This design was run with modified .lib files in place of the original ASAP7 PDK's. Gate delays, capacitances and power were changed (see the excerpt below), so these are not the results of the original ASAP7. The PDK's .lef, .gds and wire RC files are unchanged.

<file path="src/rtl/preadder_stage.sv">
// preadder_stage: A/B/D input pipelines, INMODE register and the 25-bit D+/-A
// pre-adder that produce the multiplier operands AMULT and BMULT.
module preadder_stage #(
    parameter int AREG      = 1,
    parameter int BREG      = 1,
    parameter int DREG      = 1,
    parameter int ADREG     = 1,
    parameter int INMODEREG = 1,
    parameter int USE_DPORT = 0
) (
    input  logic               clk,
    input  logic               rst,
    input  logic               CEA1,
    input  logic               CEA2,
    input  logic               CEB1,
    input  logic               CEB2,
    input  logic               CED,
    input  logic               CEAD,
    input  logic               CEINMODE,
    input  logic        [29:0] A,
    input  logic signed [17:0] B,
    input  logic signed [24:0] D,
    input  logic        [4:0]  INMODE,
    output logic signed [24:0] AMULT,
    output logic signed [17:0] BMULT
);

    // Wrapping 25-bit pre-adder: no saturation, overflow simply wraps.
    function automatic logic signed [24:0] pre_add(input logic sub,
                                                   input logic signed [24:0] d_op,
                                                   input logic signed [24:0] a_op);
        return sub ? (d_op - a_op) : (d_op + a_op);
    endfunction

    logic signed [24:0] a_in;
    logic signed [24:0] a_p1;
    logic signed [24:0] a_p2;
    logic signed [17:0] b_p1;
    logic signed [17:0] b_p2;
    logic        [4:0]  im;
    logic signed [24:0] a_op;

    // Only A[24:0] is an operand; the upper bits and any enables that a given
    // configuration bypasses are intentionally left without a load.
    logic unused_sink;
    assign unused_sink = ^{clk, rst, A[29:25], D, CEA1, CEA2, CEB1, CEB2,
                           CED, CEAD, CEINMODE, im[3:2]};

    assign a_in = A[24:0];

    // ---- A pipeline: A -> A1 -> A2 ----
    if (AREG == 2) begin : g_areg2
        // Two-deep A pipeline, each stage with its own enable
        always_ff @(posedge clk) begin
            if (rst) begin
                a_p1 <= '0;
                a_p2 <= '0;
            end else begin
                if (CEA1) a_p1 <= a_in;
                if (CEA2) a_p2 <= a_p1;
            end
        end
    end else if (AREG == 1) begin : g_areg1
        // Single A register; A1 aliases A2
        always_ff @(posedge clk) begin
            if (rst)       a_p2 <= '0;
            else if (CEA2) a_p2 <= a_in;
        end
        assign a_p1 = a_p2;
    end else begin : g_areg0
        assign a_p1 = a_in;
        assign a_p2 = a_in;
    end

    // ---- B pipeline: B -> B1 -> B2 ----
    if (BREG == 2) begin : g_breg2
        // Two-deep B pipeline, each stage with its own enable
        always_ff @(posedge clk) begin
            if (rst) begin
                b_p1 <= '0;
                b_p2 <= '0;
            end else begin
                if (CEB1) b_p1 <= B;
                if (CEB2) b_p2 <= b_p1;
            end
        end
    end else if (BREG == 1) begin : g_breg1
        // Single B register; B1 aliases B2
        always_ff @(posedge clk) begin
            if (rst)       b_p2 <= '0;
            else if (CEB2) b_p2 <= B;
        end
        assign b_p1 = b_p2;
    end else begin : g_breg0
        assign b_p1 = B;
        assign b_p2 = B;
    end

    // ---- INMODE control ----
    if (INMODEREG == 1) begin : g_imreg
        // INMODE register, delays control changes by one cycle
        always_ff @(posedge clk) begin
            if (rst)           im <= '0;
            else if (CEINMODE) im <= INMODE;
        end
    end else begin : g_imcomb
        assign im = INMODE;
    end

    // ---- Operand selection ----
    assign a_op  = im[1] ? '0 : (im[0] ? a_p1 : a_p2);
    assign BMULT = im[4] ? b_p1 : b_p2;

    // ---- D register, pre-adder and AD register ----
    if (USE_DPORT == 1) begin : g_dport
        logic signed [24:0] d_p1;
        logic signed [24:0] d_op;
        logic signed [24:0] ad;

        if (DREG == 1) begin : g_dreg
            // D input register
            always_ff @(posedge clk) begin
                if (rst)      d_p1 <= '0;
                else if (CED) d_p1 <= D;
            end
        end else begin : g_dcomb
            assign d_p1 = D;
        end

        assign d_op = im[2] ? d_p1 : '0;
        assign ad   = pre_add(im[3], d_op, a_op);

        if (ADREG == 1) begin : g_adreg
            logic signed [24:0] ad_p1;
            // Pre-adder output register feeding the multiplier
            always_ff @(posedge clk) begin
                if (rst)       ad_p1 <= '0;
                else if (CEAD) ad_p1 <= ad;
            end
            assign AMULT = ad_p1;
        end else begin : g_adcomb
            assign AMULT = ad;
        end
    end else begin : g_nodport
        // Pre-adder bypassed: the selected A operand goes straight through
        assign AMULT = a_op;
    end

endmodule

</file>
<file path="config.mk">
export PLATFORM = asap7
export DESIGN_NAME = preadder_stage
export DESIGN_NICKNAME = d
export VERILOG_FILES = /design/src/rtl/preadder_stage.sv
export SDC_FILE = /design/constraint.sdc
export NUM_CORES = 1
export LEC_CHECK = 0
export ABC_CLOCK_PERIOD_IN_PS = 296
export BUFFER_PORTS_ARGS = -buffer_cell BUFx2_ASAP7_75t_R
export CELL_PAD_IN_SITES_DETAIL_PLACEMENT = 0
export CELL_PAD_IN_SITES_GLOBAL_PLACEMENT = 1
export CORE_ASPECT_RATIO = 0.5
export CORE_MARGIN = 3
export CORE_UTILIZATION = 30
export CORNER = TC
export DETAILED_ROUTE_END_ITERATION = 16
export PLACE_DENSITY_LB_ADDON = 0.05
export SETUP_SLACK_MARGIN = 2.0
export SLEW_MARGIN = 40
export SYNTH_ARGS = -nofsm -noshare
export SYNTH_HDL_FRONTEND = slang
export SYNTH_SLANG_ARGS = --single-unit
export TC_NLDM_LIB_FILES = /design/modified/asap7sc7p5t_AO_RVT_TT_nldm_211120.lib /design/modified/asap7sc7p5t_INVBUF_RVT_TT_nldm_220122.lib /design/modified/asap7sc7p5t_OA_RVT_TT_nldm_211120.lib /design/modified/asap7sc7p5t_SIMPLE_RVT_TT_nldm_211120.lib /design/modified/asap7sc7p5t_SEQ_RVT_TT_nldm_220123.lib
</file>
<file path="constraint.sdc">
# times in ps, capacitances in fF
create_clock -name clk -period 296 [get_ports clk]
set_input_delay 44.4 -clock clk [delete_from_list [all_inputs] [get_ports clk]]
set_output_delay 44.4 -clock clk [all_outputs]
set_load 5 [all_outputs]
</file>
<file path="asap7_excerpts/config.mk">
# Some lines of asap7/config.mk
# A value set with ?= is a default, which the design's own settings replace.
export DONT_USE_CELLS          = *x1p*_ASAP7* *xp*_ASAP7*
export DONT_USE_CELLS          += SDF* ICG*
export MIN_ROUTING_LAYER       ?= M2
export MIN_CLK_ROUTING_LAYER   ?= M4
export MAX_ROUTING_LAYER       ?= M7
</file>
<file path="asap7_excerpts/tech.lef">
# Some lines of asap7/lef/asap7_tech_1x_201209.lef
LAYER M1
  TYPE ROUTING ;
  DIRECTION VERTICAL ;
  PITCH 0.036 ;
  WIDTH 0.018 ;
END M1
LAYER M2
  TYPE ROUTING ;
  DIRECTION HORIZONTAL ;
  WIDTH 0.018 ;
  PITCH 0.045 0.036 ;
END M2
LAYER M3
  TYPE ROUTING ;
  DIRECTION VERTICAL ;
  PITCH 0.036 ;
  WIDTH 0.018 ;
END M3
LAYER M4
  TYPE ROUTING ;
  DIRECTION HORIZONTAL ;
  PITCH 0.048 ;
  WIDTH 0.024 ;
END M4
LAYER M5
  TYPE ROUTING ;
  DIRECTION VERTICAL ;
  PITCH 0.048 ;
  WIDTH 0.024 ;
END M5
LAYER M6
  TYPE ROUTING ;
  DIRECTION HORIZONTAL ;
  PITCH 0.064 ;
  WIDTH 0.032 ;
END M6
LAYER M7
  TYPE ROUTING ;
  DIRECTION VERTICAL ;
  PITCH 0.064 ;
  WIDTH 0.032 ;
  TYPE ROUTING ;
  DIRECTION VERTICAL ;
END M7
# Some lines of asap7/lef/asap7sc7p5t_28_R_1x_220121a.lef
SITE asap7sc7p5t
  CLASS CORE ;
  SIZE 0.054 BY 0.270 ;
END asap7sc7p5t
</file>
<file path="asap7_excerpts/setRC.tcl">
# Some lines of asap7/setRC.tcl
# kohm/um and fF/um, for estimates until the routed wires are extracted.
set_layer_rc -layer M2 -resistance 4.62311E-02 -capacitance 1.84542E-01
set_layer_rc -layer M3 -resistance 3.63251E-02 -capacitance 1.53955E-01
set_layer_rc -layer M4 -resistance 2.03083E-02 -capacitance 1.89434E-01
set_layer_rc -layer M5 -resistance 1.93005E-02 -capacitance 1.71593E-01
set_layer_rc -layer M6 -resistance 1.18619E-02 -capacitance 1.76146E-01
set_layer_rc -layer M7 -resistance 1.25311E-02 -capacitance 1.47030E-01
set_wire_rc -signal -resistance 3.23151E-02 -capacitance 1.73323E-01
set_wire_rc -clock -resistance 5.13971E-02 -capacitance 1.44549E-01
</file>
<file path="asap7_excerpts/modified/cells.lib">
/* modified .lib: these are not the original PDK's values */
/* An excerpt, not the whole library; the values are the modified ones that the flow read. It holds,
   for a selection of cell families, the type with the most total area after synthesis of run 1. It
   also covers part of the worst setup path after synthesis of run 1. Some of that path's arcs have
   their delay table, with only the index points near the path's slews and loads. The other tables
   are samples, cut to their first index points. Units and nominal conditions, the same in each
   file, are given once. Other cells, attributes and tables are omitted. */
/* /design/modified/asap7sc7p5t_AO_RVT_TT_nldm_211120.lib (modified) */
library (asap7sc7p5t_AO_RVT_TT_nldm_211120) {
  delay_model : table_lookup;
  capacitive_load_unit (1,ff);
  leakage_power_unit : "1pW";
  time_unit : "1ps";
  voltage_unit : "1V";
  nom_voltage : 0.7;
  lu_table_template (delay_template_7x7_x1) {
    variable_1 : input_net_transition;
    variable_2 : total_output_net_capacitance;
  }
  power_lut_template (power_template_7x7_x1) {
    variable_1 : input_transition_time;
    variable_2 : total_output_net_capacitance;
  }
  cell (AOI21x1_ASAP7_75t_R) {
    area : 0.11664;
    leakage_power () {
      value : 81.2538;
    }
    pin (Y) {
      direction : output;
      function : "(!A1 * !B) + (!A2 * !B)";
      timing () {
        related_pin : "A1";
        timing_sense : negative_unate;
        timing_type : combinational;
        cell_rise (delay_template_7x7_x1) {
          index_1 ("5, 10, 20");
          index_2 ("0.36, 0.72, 1.44");
          values ( \
            "6.74367, 8.00482, 10.4281", \
            "7.77303, 9.02221, 11.46", \
            "9.30889, 10.8127, 13.5217" \
          );
        }
      }
      internal_power () {
        related_pin : "B";
        when : "(!A1 * !A2)";
        rise_power (power_template_7x7_x1) {
          index_1 ("5, 10");
          index_2 ("0.36, 0.72");
          values ( \
            "0.142048, 0.144258", \
            "0.138831, 0.14158" \
          );
        }
      }
    }
    pin (A1) {
      direction : input;
      capacitance : 1.1904;
    }
    pin (A2) {
      direction : input;
      capacitance : 1.03072;
    }
    pin (B) {
      direction : input;
      capacitance : 1.21378;
    }
  }
}
/* /design/modified/asap7sc7p5t_INVBUF_RVT_TT_nldm_220122.lib (modified) */
library (asap7sc7p5t_INVBUF_RVT_TT_nldm_211120) {
  lu_table_template (delay_template_7x7_x1) {
    variable_1 : input_net_transition;
    variable_2 : total_output_net_capacitance;
  }
  cell (BUFx12f_ASAP7_75t_R) {
    area : 0.26244;
    leakage_power () {
      value : 376.531;
    }
    pin (Y) {
      direction : output;
      function : "A";
    }
    pin (A) {
      direction : input;
      capacitance : 1.68687;
    }
  }
  cell (BUFx2_ASAP7_75t_R) {
    area : 0.0729;
    pin (Y) {
      direction : output;
      function : "A";
      timing () {
        related_pin : "A";
        timing_sense : positive_unate;
        timing_type : combinational;
        cell_rise (delay_template_7x7_x1) {
          index_1 ("10, 20");
          index_2 ("2.88, 5.76, 11.52");
          values ( \
            "15.3341, 19.5828, 27.523", \
            "17.6053, 21.7592, 29.6975" \
          );
        }
      }
    }
    pin (A) {
      direction : input;
      capacitance : 0.384681;
    }
  }
  cell (INVx1_ASAP7_75t_R) {
    area : 0.04374;
    leakage_power () {
      value : 37.8575;
    }
    pin (Y) {
      direction : output;
      function : "!A";
      timing () {
        related_pin : "A";
        timing_sense : negative_unate;
        timing_type : combinational;
        cell_rise (delay_template_7x7_x1) {
          index_1 ("5, 10, 20");
          index_2 ("0.72, 1.44");
          values ( \
            "6.49272, 9.25077", \
            "8.1774, 10.9189", \
            "10.8976, 14.3525" \
          );
        }
      }
    }
    pin (A) {
      direction : input;
      capacitance : 0.570334;
    }
  }
}
/* /design/modified/asap7sc7p5t_SIMPLE_RVT_TT_nldm_211120.lib (modified) */
library (asap7sc7p5t_SIMPLE_RVT_TT_nldm_211120) {
  lu_table_template (delay_template_7x7_x1) {
    variable_1 : input_net_transition;
    variable_2 : total_output_net_capacitance;
  }
  power_lut_template (power_template_7x7_x1) {
    variable_1 : input_transition_time;
    variable_2 : total_output_net_capacitance;
  }
  cell (AND2x2_ASAP7_75t_R) {
    area : 0.08748;
    leakage_power () {
      value : 80.8844;
    }
    pin (Y) {
      direction : output;
      function : "(A * B)";
      timing () {
        related_pin : "B";
        timing_sense : positive_unate;
        timing_type : combinational;
        cell_rise (delay_template_7x7_x1) {
          index_1 ("10, 20, 40");
          index_2 ("1.44, 2.88, 5.76");
          values ( \
            "14.3086, 16.7602, 21.0242", \
            "16.3813, 18.8149, 23.0914", \
            "19.8462, 22.3393, 26.6651" \
          );
        }
      }
    }
    pin (A) {
      direction : input;
      capacitance : 0.396327;
    }
    pin (B) {
      direction : input;
      capacitance : 0.431584;
    }
  }
  cell (NAND2x1_ASAP7_75t_R) {
    area : 0.08748;
    leakage_power () {
      value : 47.4425;
    }
    pin (Y) {
      direction : output;
      function : "(!A) + (!B)";
      timing () {
        related_pin : "A";
        timing_sense : negative_unate;
        timing_type : combinational;
        cell_rise (delay_template_7x7_x1) {
          index_1 ("5, 10");
          index_2 ("0.72, 1.44");
          values ( \
            "9.02808, 11.6069", \
            "10.5205, 13.184" \
          );
        }
      }
      internal_power () {
        related_pin : "B";
        rise_power (power_template_7x7_x1) {
          index_1 ("5, 10, 20");
          index_2 ("0.72, 1.44");
          values ( \
            "0.155116, 0.161286", \
            "0.149014, 0.153848", \
            "0.142977, 0.146655" \
          );
        }
      }
    }
    pin (A) {
      direction : input;
      capacitance : 0.70303;
    }
    pin (B) {
      direction : input;
      capacitance : 0.703135;
    }
  }
  cell (OR2x2_ASAP7_75t_R) {
    area : 0.08748;
    leakage_power () {
      value : 114.141;
    }
    pin (Y) {
      direction : output;
      function : "(A) + (B)";
      timing () {
        related_pin : "A";
        timing_sense : positive_unate;
        timing_type : combinational;
        cell_rise (delay_template_7x7_x1) {
          index_1 ("5, 10");
          index_2 ("1.44, 2.88, 5.76");
          values ( \
            "20.1853, 23.8659, 30.4502", \
            "22.11, 25.808, 32.3952" \
          );
        }
      }
    }
    pin (A) {
      direction : input;
      capacitance : 0.440844;
    }
    pin (B) {
      direction : input;
      capacitance : 0.453065;
    }
  }
}
/* /design/modified/asap7sc7p5t_SEQ_RVT_TT_nldm_220123.lib (modified) */
library (asap7sc7p5t_SEQ_RVT_TT_nldm_220123) {
  lu_table_template (delay_template_7x7) {
    variable_1 : input_net_transition;
    variable_2 : total_output_net_capacitance;
  }
  power_lut_template (passive_power_template_7x1) {
    variable_1 : input_transition_time;
  }
  cell (DFFHQNx1_ASAP7_75t_R) {
    area : 0.2916;
    leakage_power () {
      value : 199.871;
    }
    pin (QN) {
      direction : output;
      function : "IQN";
      timing () {
        related_pin : "CLK";
        timing_sense : non_unate;
        timing_type : rising_edge;
        cell_rise (delay_template_7x7) {
          index_1 ("5, 10");
          index_2 ("0.72, 1.44");
          values ( \
            "49.2299, 54.3464", \
            "51.0419, 56.1642" \
          );
        }
      }
    }
    pin (CLK) {
      direction : input;
      capacitance : 0.379789;
      internal_power () {
        when : "(!D * !QN)";
        fall_power (passive_power_template_7x1) {
          index_1 ("5, 10");
          values ( \
            "0.361517, 0.359355" \
          );
        }
      }
    }
    pin (D) {
      direction : input;
      capacitance : 0.447058;
    }
    ff (IQN,IQNN) {
      clocked_on : "CLK";
      next_state : "!D";
    }
  }
}
</file>
(results with the modified .lib)
Word-level counts from Yosys, hierarchy flattened

Cells that the tools add are included.

Muxes and demuxes: 1

Operators by type and width:

| cell    | count |
|---|---|
| $mux 25 | 1 |

Flip-flop bits (word level): 45
Output and inout bits: 43
Word-level logic and storage cells: 4

Depth between registers and ports, before layout

Gate-level depths: netlist of run 1.

Word-level depth: 1
Gate-level depth with buffers: 5

Worst setup path after synthesis of run 1

OpenSTA, ideal clock, no wires.

Kind: reg-to-output
Start point: register im[1]
End point: output port AMULT[21]
Arrival: 100.5 ps
Required time: 251.6 ps
Slack: 151.1 ps
Cell stages (with the launch flop): 4
Buffers on the path: 2
Path through: DFFHQNx1 BUFx2 BUFx2 AND2x2

Word-level cells in the longest chain between the ends: 1

RTL lines:

| what                   | line | RTL |
|---|---|---|
| start, declared        | 40   | `logic [4:0] im;` |
| start signal, assigned | 103  | `if (rst) im <= '0;` |
| start signal, assigned | 104  | `else if (CEINMODE) im <= INMODE;` |
| $mux 25                | 111  | `assign a_op = im[1] ? '0 : (im[0] ? a_p1 : a_p2);` |
| end, declared          | 24   | `output logic signed [24:0] AMULT,` |

Every way passes these cells.

Worst setup path after layout of run 1

Start point: register im[1]
End point: output port AMULT[13]

The elaborated chain is that of the path after synthesis.

Cells and area after synthesis of run 1, for the excerpt's cell types

Instances and area:

| cell            | count | total area (µm²) |
|---|---|---|
| DFFHQNx1        | 44    | 12.830 |
| AOI21x1         | 44    | 5.132 |
| NAND2x1         | 44    | 3.849 |
| OR2x2           | 37    | 3.237 |
| AND2x2          | 25    | 2.187 |
| INVx1           | 43    | 1.881 |
| BUFx12f         | 3     | 0.787 |
| BUFx2           | 7     | 0.510 |
| other types (4) | 14    | 1.516 |
| total           | 261   | 31.930 |

Worst setup path after synthesis of run 1, arc by arc

OpenSTA, ideal clock, no wires.

Kind: reg-to-output
Launch clock arrival: 0.0 ps

Arc by arc:

| cell     | timing arc | edges        | input transition (ps) | fanout | load (fF) | arc delay (ps) | arrival at the output (ps) |
|---|---|---|---|---|---|---|---|
| DFFHQNx1 | CLK -> QN  | rise -> rise | 0.0                   | 1      | 0.38      | 45.0           | 45.0 |
| BUFx2    | A -> Y     | rise -> rise | 15.4                  | 8      | 3.20      | 17.0           | 62.1 |
| BUFx2    | A -> Y     | rise -> rise | 12.5                  | 10     | 4.00      | 17.5           | 79.6 |
| AND2x2   | B -> Y     | rise -> rise | 14.8                  | 1      | 5.00      | 20.9           | 100.5 |

Arrival: 100.5 ps
Required time: 251.6 ps
Slack: 151.1 ps

(results with the modified .lib)
==> results.md, run 1 <==
- Most common cell after layout, fill and taps aside: BUFx2
- Worst R2R Path Depth: 3
- GP Congestion: 0.5054
- Final hold viol count: 0
- # fillers: 563
- Vias in the first global route: 2230
- Final Routed Wirelength: 789 um
- TritonCTS Sinks: 44
- CTS clk-pin slew, worst paths: 17 ps
- Die height: between 10 and 15 um
- GR Overflow Total: 0
- Cell chain of the critical path: BUFx3 > AND2x2 > BUFx2
- Area share of xor/xnor cells in the synthesized design: 0
- Global Route Usage Sum: 0.03545
- Tightest Pin Transition: ~140 ps
- Simple-gate share of the synthesized area: 0.3160
- Post-DR vias/cell: 5.343
- Combinational power share: 0.263
- Share of layout cells above drive strength 1: 0.4928
- Hold Path End: a_p1[22]
- Max Slew Vio Count: 0
- Fin area: 39.03 um^2
- Post CTS Setup Buffer Count: 0
- Port bufs: a little over 90
- Switching Fraction: 0.3562
- Synth Net Count: 348
- Final Critical Period: about 230 ps
- Clock network fraction of total power: 0.295
- Total power: roughly 0.00028 W
- Core area: approximately 100 um^2
- Net count, final: ~430
- Antenna viol nets, final: 0
- CTS Hold Bufs: 0
- Critical R2R Capture: im[1]
- Clk_skew: 0 ps
- Hold WS: between 15 and 20 ps
- Rel. slew slack: 0.5587
- Final worst-path setup slack: approximately 67 ps
- Pre-antenna DRT Iters: 4
- Max Freq: approximately 4400 MHz
- Compound-cell area share of the yosys netlist: 0.1607
- Place WS: between 100 and 150 ps
- Net load switching power: around 0.000099 W
- R2r startpoint: im[1]
- Unique masters post-synth: 12
- DP Wirelength: 619.8 um
- Placed cell areas: 38.26 um^2
- H-tree depth: 2
- Mean Syn Cell Area: approximately 0.12 um^2
- Leak: between 20 and 25 nW
- Crit end category: primary output
- Skew-Pair Late Insertion Delay: between 30 and 40 ps
- Reg2reg setup slack: around 140 ps
- CTS tree: done
- Max incr delay on CP: 82 ps
- Run status: finished clean
- Hold depth: 3
- ANT cells: 0
- Register share of total power: 0.442
- Pwr Density: around 7000 nW/um^2
- CP Data Required Time: 252 ps
- First-pass GRT wire length: roughly 1.2 mm
- Most frequent cells in the layout: BUFx2, NAND2x1, AOI21x1, DFFHQNx1, INVx1
- CTS buffer count: 5
- Max-cap viol count: 0
- Netlist Area Pre-Place: 31.93 um^2
- Classification of the worst setup path: flip-flop to primary output
- Final setup viols: 0
- Worst VDD drop: 1.689 mV
- Critical Path AT: approximately 180 ps
- Buf/Inv on CP: 2
- Sequential area share after synthesis: 0.4018
- Hold_sp: A[22]
- Cts repair resizes: 0
- Post-synthesis adder-cell area fraction: 0
- Max FO, Critical Path: 16
- WL per Instance: roughly 2.0 um
- Number of synthesized register bits: 44
- Crit-path slowest cell: DFFHQNx1
- Via count: 2121
- Largest net degree at the start of global routing: between 50 and 60
- DIE AREA: roughly 270 um^2
- Starting Density: 0.3131
- Startpoint Class: flip-flop
- # rows: 26
- 1st-iter DRT viols: 56
- Cells after Synth: 261
- Clock Path Buffers: 2
- CP delay by family, top: flip-flops
- Fin crit share: 0.7721
- Die width: about 20 um
- Clk root buf: BUFx4
- DRC viols: 0
- RSZ-0062 raised after global routing: false
- I/O Pins: 130
- Area growth syn-to-layout: 22.24%
- Hold crit path type: input pin to flip-flop
- P_int: 0.0001784 W
- Largest family of logic cells by synthesized area: simple AND/OR/NAND/NOR gates
- Synth warnings: 1
- Total negative slack: 0 ps
cells in the mapped netlist:
master    number  area, um^2
BUFx3          5      0.4374
INVx1         43       1.881
AND2x2        25       2.187
OR2x2         37       3.237
DFFHQNx1      44       12.83
AOI21x1       44       5.132
BUFx4f         1      0.1166
BUFx2          7      0.5103
BUFx6f         1      0.1458
BUFx12f        3      0.7873
NAND2x1       44       3.849
OR2x4          7      0.8165
flip-flops by register name, indices dropped and copies added (netlist names):
register and flops:
im 1, a_p1 25, b_p1 18
area by class of cell:
class,count,area [um^2],area share
clock buffers,8,0.7727,0.01980
multi-input cells,157,15.22,0.3900
repair buffers,93,6.809,0.1744
well taps,52,1.516,0.03885
inverters,43,1.881,0.04819
flip-flops and latches,44,12.83,0.3287
worst register-to-register path, delay by kind of cell (launching register included):
family | cells | stage delay, ps
AND/OR/NAND/NOR | 1 | 30
buffers and inverters | 1 | 29
AO/OA/AOI/OAI | 1 | 9
flip-flops | 1 | 80
cells by family after synthesis:
| kind of cell | count (synthesis) |
|---|---|
| AOI/OAI and AO/OA | 44 |
| and+or+nand+nor | 113 |
| buffers and inverters | 60 |
| DFF | 44 |
worst max path at each step:
| stage | startpoint | endpoint | cells past startpoint |
|---|---|---|---|
| 6_report | im[1] | AMULT[13] | 3 |
| 5_1_grt | im[1] | AMULT[5] | 3 |
| 4_1_cts | im[1] | AMULT[21] | 3 |
| 3_5_place_dp | im[1] | AMULT[21] | 3 |
| 3_3_place_gp | im[1] | AMULT[21] | 3 |
| 2_1_floorplan | im[1] | AMULT[21] | 3 |
power groups by stage:
stage	clock network (W)	registers, W	logic, W
6_report	0.0000818	0.000122	0.0000729
5_1_grt	0.0000901	0.000123	0.0000781
4_1_cts	0.0000857	0.000123	0.0000748
3_5_place_dp	0	0.000126	0.0000746
3_3_place_gp	0	0.000126	0.0000738
2_1_floorplan	0	0.000125	0.0000568
per-layer routing:
metal,routed length [um],up-vias,part of all wire,track usage
M1,-,932,-,-
M6,0,0,0,0
M7,0,-,0,0
M5,113,0,0.14,0.02904
M4,128,63,0.16,0.03442
M3,271,116,0.34,0.05319
M2,276,1010,0.35,0.06235
metrics by stage:
step,cells,utilization
6_report,397,0.3828
3_5_place_dp,389,0.3752
3_3_place_gp,389,0.3752
5_1_grt,397,0.3828
4_1_cts,397,0.3828
2_1_floorplan,261,-
No activity file was read; power rests on OpenSTA's default activity.
==> run 2: changes to the inputs <==
--- a/config.mk
+++ b/config.mk
@@ -5,7 +5,8 @@
 export SDC_FILE = /design/constraint.sdc
 export NUM_CORES = 1
 export LEC_CHECK = 0
-export ABC_CLOCK_PERIOD_IN_PS = 296
+export ABC_AREA = 1
+export ABC_CLOCK_PERIOD_IN_PS = 220
 export BUFFER_PORTS_ARGS = -buffer_cell BUFx2_ASAP7_75t_R
 export CELL_PAD_IN_SITES_DETAIL_PLACEMENT = 0
 export CELL_PAD_IN_SITES_GLOBAL_PLACEMENT = 1
==> constraint.sdc (replaced) <==
# times in ps, capacitances in fF
create_clock -name clk -period 220 [get_ports clk]
set_input_delay 33 -clock clk [delete_from_list [all_inputs] [get_ports clk]]
set_output_delay 33 -clock clk [all_outputs]
set_load 5 [all_outputs]
(results with the modified .lib)
==> run 2 against run 1 <==
  * Total power up 45%
  * Flip-flop and latch count stayed put
  * Setup slack worse by 52 ps
  * Synthesized cell count grew 7.7%
  * Register-to-register slack got worse by 22 ps
  * Cell count grew 7.6%
  * Die area up 14%
  * Sequential share of layout area fell by 5.0 points
  * Sequential power rose by 38%
  * Global-route usage shrank 0.095 points
  * Clock skew did not move
  * Critical path type unchanged
  * Largest cell class unchanged
==> results.md, run 2 <==
- Pwr Density: 8727 nW/um^2 (+23%)
- RSZ-0062 raised after global routing: false
- CTS clk-pin slew, worst paths: 15 ps (-2 ps)
- CTS Hold Bufs: 0 (unchanged)
- Final hold viol count: 0 (unchanged)
- Worst R2R Path Depth: 4 (+1)
- Max-cap viol count: 0 (unchanged)
- Pre-antenna DRT Iters: 4 (unchanged)
- First-pass GRT wire length: 1.312 mm (+9.0%)
- Final worst-path setup slack: 15.94 ps (-51.52 ps)
- Share of layout cells above drive strength 1: 0.6334 (+0.1407)
- Crit end category: primary output
- Vias in the first global route: 2388 (+7.1%)
- ANT cells: 0 (unchanged)
- Sequential area share after synthesis: 0.3291 (-0.07273)
- Area share of xor/xnor cells in the synthesized design: 0 (unchanged)
- Post-synthesis adder-cell area fraction: 0 (unchanged)
- Tightest Pin Transition: 104.8 ps (-36.45 ps)
- Max Slew Vio Count: 0 (unchanged)
- Rel. slew slack: 0.6726 (+0.1139)
- DRC viols: 0 (unchanged)
- Largest net degree at the start of global routing: 37 (-27%)
- Hold depth: 4 (+1)
- Via count: 2239 (+5.6%)
- M4 Use GR: 0.03524 (+0.0008182)
- Final Routed Wirelength: 844 um (+7.0%)
- Most Crowded Layer GR: M2
- Ys flop type: DFFHQNx1
- Leading area contributor after synthesis: DFFHQNx1
- R2r startpoint: im[1]
- WL per Instance: 1.977 um (-0.54%)
- Fin crit share: 0.9275
- Count leader, synth: NOR2x2
- Post-DR vias/cell: 5.244 (-1.9%)
- Place WS: 48.35 ps (-54.99 ps)
- CTS buffer count: 5 (unchanged)
- Worst VDD drop: 2.150 mV (+27%)
- Yosys top cell area share: 0.3291 (-0.07273)
- Global Route Usage Sum: 0.03450 (-0.0009478)
- TritonCTS Sinks: 44 (unchanged)
- Compound-cell area share of the yosys netlist: 0 (-0.1607)
- Run status: finished clean
- CTS tree: done
- Hold Path End: im[1]
- Unique masters post-synth: 11 (-1)
- Top Registers: a_p1: 25 flops, b_p1: 18 flops, im: 1 flops
- GR Overflow Total: 0 (unchanged)
- Critical R2R Capture: im[1]
- Synth cell count leaders: NOR2x2, NOR2x1, DFFHQNx1
- Core area: 121.7 um^2 (+19%)
- Leak: 21.71 nW (-7.9%)
- Max reg flops: 25 (unchanged)
- CP Data Required Time: 187 ps (-65 ps)
- H-tree depth: 2 (unchanged)
- Final Critical Period: approximately 200 ps
- Biggest register: a_p1
- Antenna viol nets, final: 0 (unchanged)
- Clock Path Buffers: 2 (unchanged)
- Largest family of logic cells by synthesized area: simple AND/OR/NAND/NOR gates
- Die width: 22.12 um (+7.4%)
- Final setup viols: 0 (unchanged)
- Die height: 14.06 um (+5.8%)
- Netlist Area Pre-Place: 38.99 um^2 (+22%)
- Skew-Pair Late Insertion Delay: 36 ps (about the same)
- Most frequent cells in the layout: BUFx2, NOR2x2, NOR2x1, DFFHQNx1, AND2x2
- # rows: 28 (+7.7%)
- Global-route M2 utilization: 0.05867 (-0.003678)
- Max Freq: roughly 4900 MHz
- Mean Syn Cell Area: 0.1387 um^2 (+13%)
- Area growth syn-to-layout: 18.10%
- Simple-gate share of the synthesized area: 0.5782 (+0.2622)
- Hold crit path type: input pin to flip-flop
- FFs w/ async S/R, synth: 0 (unchanged)
- Total negative slack: 0 ps (unchanged)
- Port bufs: 91 (unchanged)
- Hold_sp: CEINMODE
- Net count, final: 457 (+6.0%)
- Max FO, Critical Path: 25 (+9)
- I/O Pins: 130 (unchanged)
- M3 Usage GRT: 0.05822 (+0.005028)
- Startpoint Class: flip-flop
- Starting Density: 0.3205 (+0.007347)
- # fillers: 628 (+12%)
- 1st-iter DRT viols: 31 (-45%)
- Number of synthesized register bits: 44 (unchanged)
- Classification of the worst setup path: flip-flop to primary output
- Cells after Synth: 281 (+7.7%)
- Most common cell after layout, fill and taps aside: BUFx2
- Clk_skew: 0 ps (unchanged)
- Reg2reg setup slack: 113 ps (-22 ps)
- Critical Path AT: 171 ps (-13 ps)
- DP Wirelength: 699.6 um (+13%)
- Synth warnings: 1 (unchanged)
- Clk root buf: BUFx4
- GP Congestion: 0.5046 (-0.16%)
- Area contributors post-synth: DFFHQNx1, NOR2x2, NOR2x1, AND2x2, BUFx12f
- Synth Net Count: 368 (+5.7%)
- DIE AREA: 311.0 um^2 (+14%)
-- run 2: layout make-up --
cell class / instances / area [um^2] / area share
tap: 56 / 1.633 / 0.03547
clock buffer: 8 / 0.7727 / 0.01678
sequential: 44 / 12.83 / 0.2787
timing repair buffer: 99 / 7.421 / 0.1612
inverter: 19 / 0.8456 / 0.01837
multi-input combinational: 201 / 22.54 / 0.4896
-- run 2: through the flow --
stage	std cells	utilization	cell area, um^2	hold slack (ps)	power (W)
after global routing	427	0.3785	46.04	9.599	0.0004259
final	427	0.3785	46.04	12.14	0.0004018
after floorplan	281	-	38.99	39.45	0.0002767
after detailed placement	418	0.3712	45.15	53.31	0.0002997
after global placement	418	0.3712	45.15	53.38	0.0002981
after CTS	426	0.3775	45.93	10.46	0.0004124
-- run 2: critical path: stages, from the launching register on --
cell,delay (ps)
DFFHQNx1,58
INVx2,10
BUFx4f,25
NOR2x1,13
BUFx2,20
-- run 2: logic make-up after synthesis --
logic type / count (synthesis)
simple gates: 201
buf+inv: 36
flops: 44
-- run 2: where the power goes --
part           internal (W)  switching, W  total (W)
Clock             0.0000452     0.0000640   0.000109
Sequential         0.000158    0.00000917   0.000168
Combinational     0.0000445     0.0000805   0.000125
Total              0.000248      0.000154   0.000402
-- run 2: how the worst max path moves through the flow --
stage | slack, ps | from | endpoint
after detailed placement | 48 | im[1] | AMULT[15]
after global routing | 6 | im[1] | AMULT[15]
final | 16 | im[1] | AMULT[15]
after CTS | 4 | im[1] | AMULT[15]
after floorplan | 69 | im[1] | AMULT[10]
after global placement | 49 | im[1] | AMULT[12]
-- run 2: repair_timing --
action | 4_1_cts | 5_1_grt
setup endpoints to repair | 0 | 23
endpoints found under the hold margin | 0 | 0
resized for setup | 0 | 2
setup buffers | 0 | 1
-- run 2: routing by layer --
layer	vias to the layer above	routed length [um]
M1	984	-
M2	1062	269
M3	125	336
M4	64	143
M5	4	94
M6	0	0
M7	-	0
==> run 3: changes to the inputs <==
--- a/config.mk
+++ b/config.mk
@@ -12,10 +12,11 @@
 export CELL_PAD_IN_SITES_GLOBAL_PLACEMENT = 1
 export CORE_ASPECT_RATIO = 0.5
 export CORE_MARGIN = 3
-export CORE_UTILIZATION = 30
+export CORE_UTILIZATION = 38
 export CORNER = TC
 export DETAILED_ROUTE_END_ITERATION = 16
 export PLACE_DENSITY_LB_ADDON = 0.05
+export RECOVER_POWER = 50
 export SETUP_SLACK_MARGIN = 2.0
 export SLEW_MARGIN = 40
 export SYNTH_ARGS = -nofsm -noshare
(results with the modified .lib)
==> run 3 against run 2 <==
  * Total power up 0.22%
  * Die area down 14%
  * Flip-flop and latch count unchanged
  * Design area down 0.70%
  * Via count down 2.4%
  * Core utilization up 9.7 points
  * Critical path type unchanged
==> results.md, run 3 (synthesis results as in run 2) <==
- CTS tree: done
- Top Registers: a_p1: 25 flops, b_p1: 18 flops, im: 1 flops
- Core area: 96.23 um^2 (-21%)
- Clk_skew: 0 ps (unchanged)
- Port bufs: 91 (unchanged)
- Fin area: 45.72 um^2 (-0.70%)
- Run status: finished clean
- ANT cells: 0 (unchanged)
- Crit-path slowest cell: DFFHQNx1
- Skew-Pair Late Insertion Delay: 37 ps (about the same)
- M4 Use GR: 0.03682 (+0.001583)
- Pre-antenna DRT Iters: 4 (unchanged)
- Max incr delay on CP: 61 ps (+3 ps)
- Largest net degree at the start of global routing: 37 (unchanged)
- Area growth syn-to-layout: 17.28%
- Tightest Pin Transition: 100.4 ps (-4.339 ps)
- M3 Usage GRT: 0.05879 (+0.0005706)
- CP startpoint: im[1]
- Max-cap viol count: 0 (unchanged)
- Post-DR vias/cell: 5.227 (-0.31%)
- Final core utilization: 0.4752 (+0.09668)
- TritonCTS Sinks: 44 (unchanged)
- Global-route M2 utilization: 0.06584 (+0.007173)
- DIE AREA: 267.5 um^2 (-14%)
- DR WL M3: 297 um (-12%)
- Leak: 21.64 nW (-0.33%)
- Clock Path Buffers: 2 (unchanged)
- Max Slew Vio Count: 0 (unchanged)
- Worst R2R Path Depth: 3 (-1)
- Final hold viol count: 0 (unchanged)
- GR Overflow Total: 0 (unchanged)
- Antenna viol nets, final: 0 (unchanged)
- CTS clk-pin slew, worst paths: 17 ps (+2 ps)
- Starting Density: 0.4052 (+0.08468)
- I/O Pins: 130 (unchanged)
- Clk root buf: BUFx4
- Startpoint Class: flip-flop
- CTS buffer count: 5 (unchanged)
- Via count: 2185 (-2.4%)
- Final Critical Period: 207.1 ps (+3.037 ps)
- Setup crit end: AMULT[8]
- Placed cell areas: 44.92 um^2 (-0.52%)
- Post CTS Setup Buffer Count: 0 (unchanged)
- Crit end category: primary output
- Final Routed Wirelength: 799 um (-5.3%)
- Max reg flops: 25 (unchanged)
- Net count, final: 454 (-0.66%)
- Max FO, Critical Path: 25 (unchanged)
- GP Congestion: 0.5018 (-0.55%)
- Final setup viols: 0 (unchanged)
- Most common cell after layout, fill and taps aside: BUFx2
- Most frequent cells in the layout: BUFx2, NOR2x2, NOR2x1, DFFHQNx1, AND2x2
- Biggest register: a_p1
- Global Route Usage Sum: 0.03726 (+0.002755)
- Pwr Density: 8807 nW/um^2 (+0.92%)
- Critical Path AT: 174 ps (+3 ps)
- Most Crowded Layer GR: M2
- H-tree depth: 2 (unchanged)
- Vias in the first global route: 2361 (-1.1%)
- Cell chain of the critical path: INVx2 > BUFx4f > NOR2x1 > BUFx2
- Die width: 20.32 um (-8.1%)
- Classification of the worst setup path: flip-flop to primary output
- CP Data Required Time: 187 ps (about the same)
- RSZ-0062 raised after global routing: false
- DRC viols: 0 (unchanged)
- Total negative slack: 0 ps (unchanged)
- Die height: 13.16 um (-6.4%)
- DRT M2 WL: 273 um (+1.5%)
- 1st-iter DRT viols: 52 (+68%)
- Share of layout cells above drive strength 1: 0.6304 (-0.002988)
- DP Wirelength: 658.7 um (-5.8%)
- Max Freq: 4829 MHz (-1.5%)
- Hold crit path type: input pin to flip-flop
- # rows: 25 (-11%)
- M4 routed WL: 134 um (-6.3%)
- First-pass GRT wire length: 1.241 mm (-5.4%)
- Rel. slew slack: 0.6861 (+0.01356)
- WL per Instance: 1.911 um (-3.3%)
- Critical R2R Capture: a_p1[11]
- R2r startpoint: a_p1[11]
- Hold WS: 11.15 ps (-0.9857 ps)
- Reg2reg setup slack: 116 ps (+3 ps)
- Worst VDD drop: 2.269 mV (+5.5%)
- Fin crit share: 0.9413 (+0.01380)
[run 3: changes by cell type in the layout (fill, tap and decap cells not counted), sizes merged]
cell  previous run  this run
BUF            107       104
[run 3: metal layers]
| layer | vias to the layer above | share of wire |
|---|---|---|
| M4 | 61 | 0.17 |
| M2 | 1032 | 0.34 |
| M3 | 114 | 0.37 |
| M7 | - | 0 |
| M1 | 978 | - |
| M5 | 0 | 0.12 |
| M6 | 0 | 0 |
[run 3: power by group]
part           internal, W  switching, W
Sequential        0.000158    0.00000919
Combinational    0.0000442     0.0000799
Clock            0.0000453     0.0000659
Total             0.000248      0.000155
[run 3: timing repair]
item / CTS / global route
resized for setup: 0 / 2
endpoints found under the setup margin: 0 / 18
hold buffers: 0 / 0
[run 3: through the flow]
stage                     std cells  worst slack (ps)  total power [W]
after global placement          410             50.96        0.0002974
after CTS                       418             6.541        0.0004098
final                           418             12.91        0.0004027
after detailed placement        410             49.90        0.0002989
after floorplan                 281             69.05        0.0002767
after global routing            418             5.867        0.0004220
[run 3: area by class of cell]
| type | instances | area, um^2 |
|---|---|---|
| clock buffers | 8 | 0.7727 |
| fillers | 517 | 50.51 |
| inverters | 19 | 0.8456 |
| multi-input cells | 201 | 22.54 |
| flip-flops and latches | 44 | 12.83 |
| well taps | 50 | 1.458 |
| repair buffers | 96 | 7.275 |
[run 3: critical path, delay by kind of cell (launching register included)]
kind / cells / cell delay, ps
AND/OR/NAND/NOR: 1 / 12
buffers and inverters: 3 / 56
flip-flops: 1 / 61
[run 3: how the worst min path moves through the flow]
stage / from / endpoint / slack (ps) / depth (start not counted)
2_1_floorplan: rst / b_p1[17] / 39 / 2
3_3_place_gp: CEINMODE / im[1] / 53 / 4
6_report: CEINMODE / im[1] / 11 / 4
4_1_cts: CEINMODE / im[1] / 11 / 4
3_5_place_dp: CEINMODE / im[1] / 53 / 4
5_1_grt: B[16] / b_p1[16] / 11 / 4
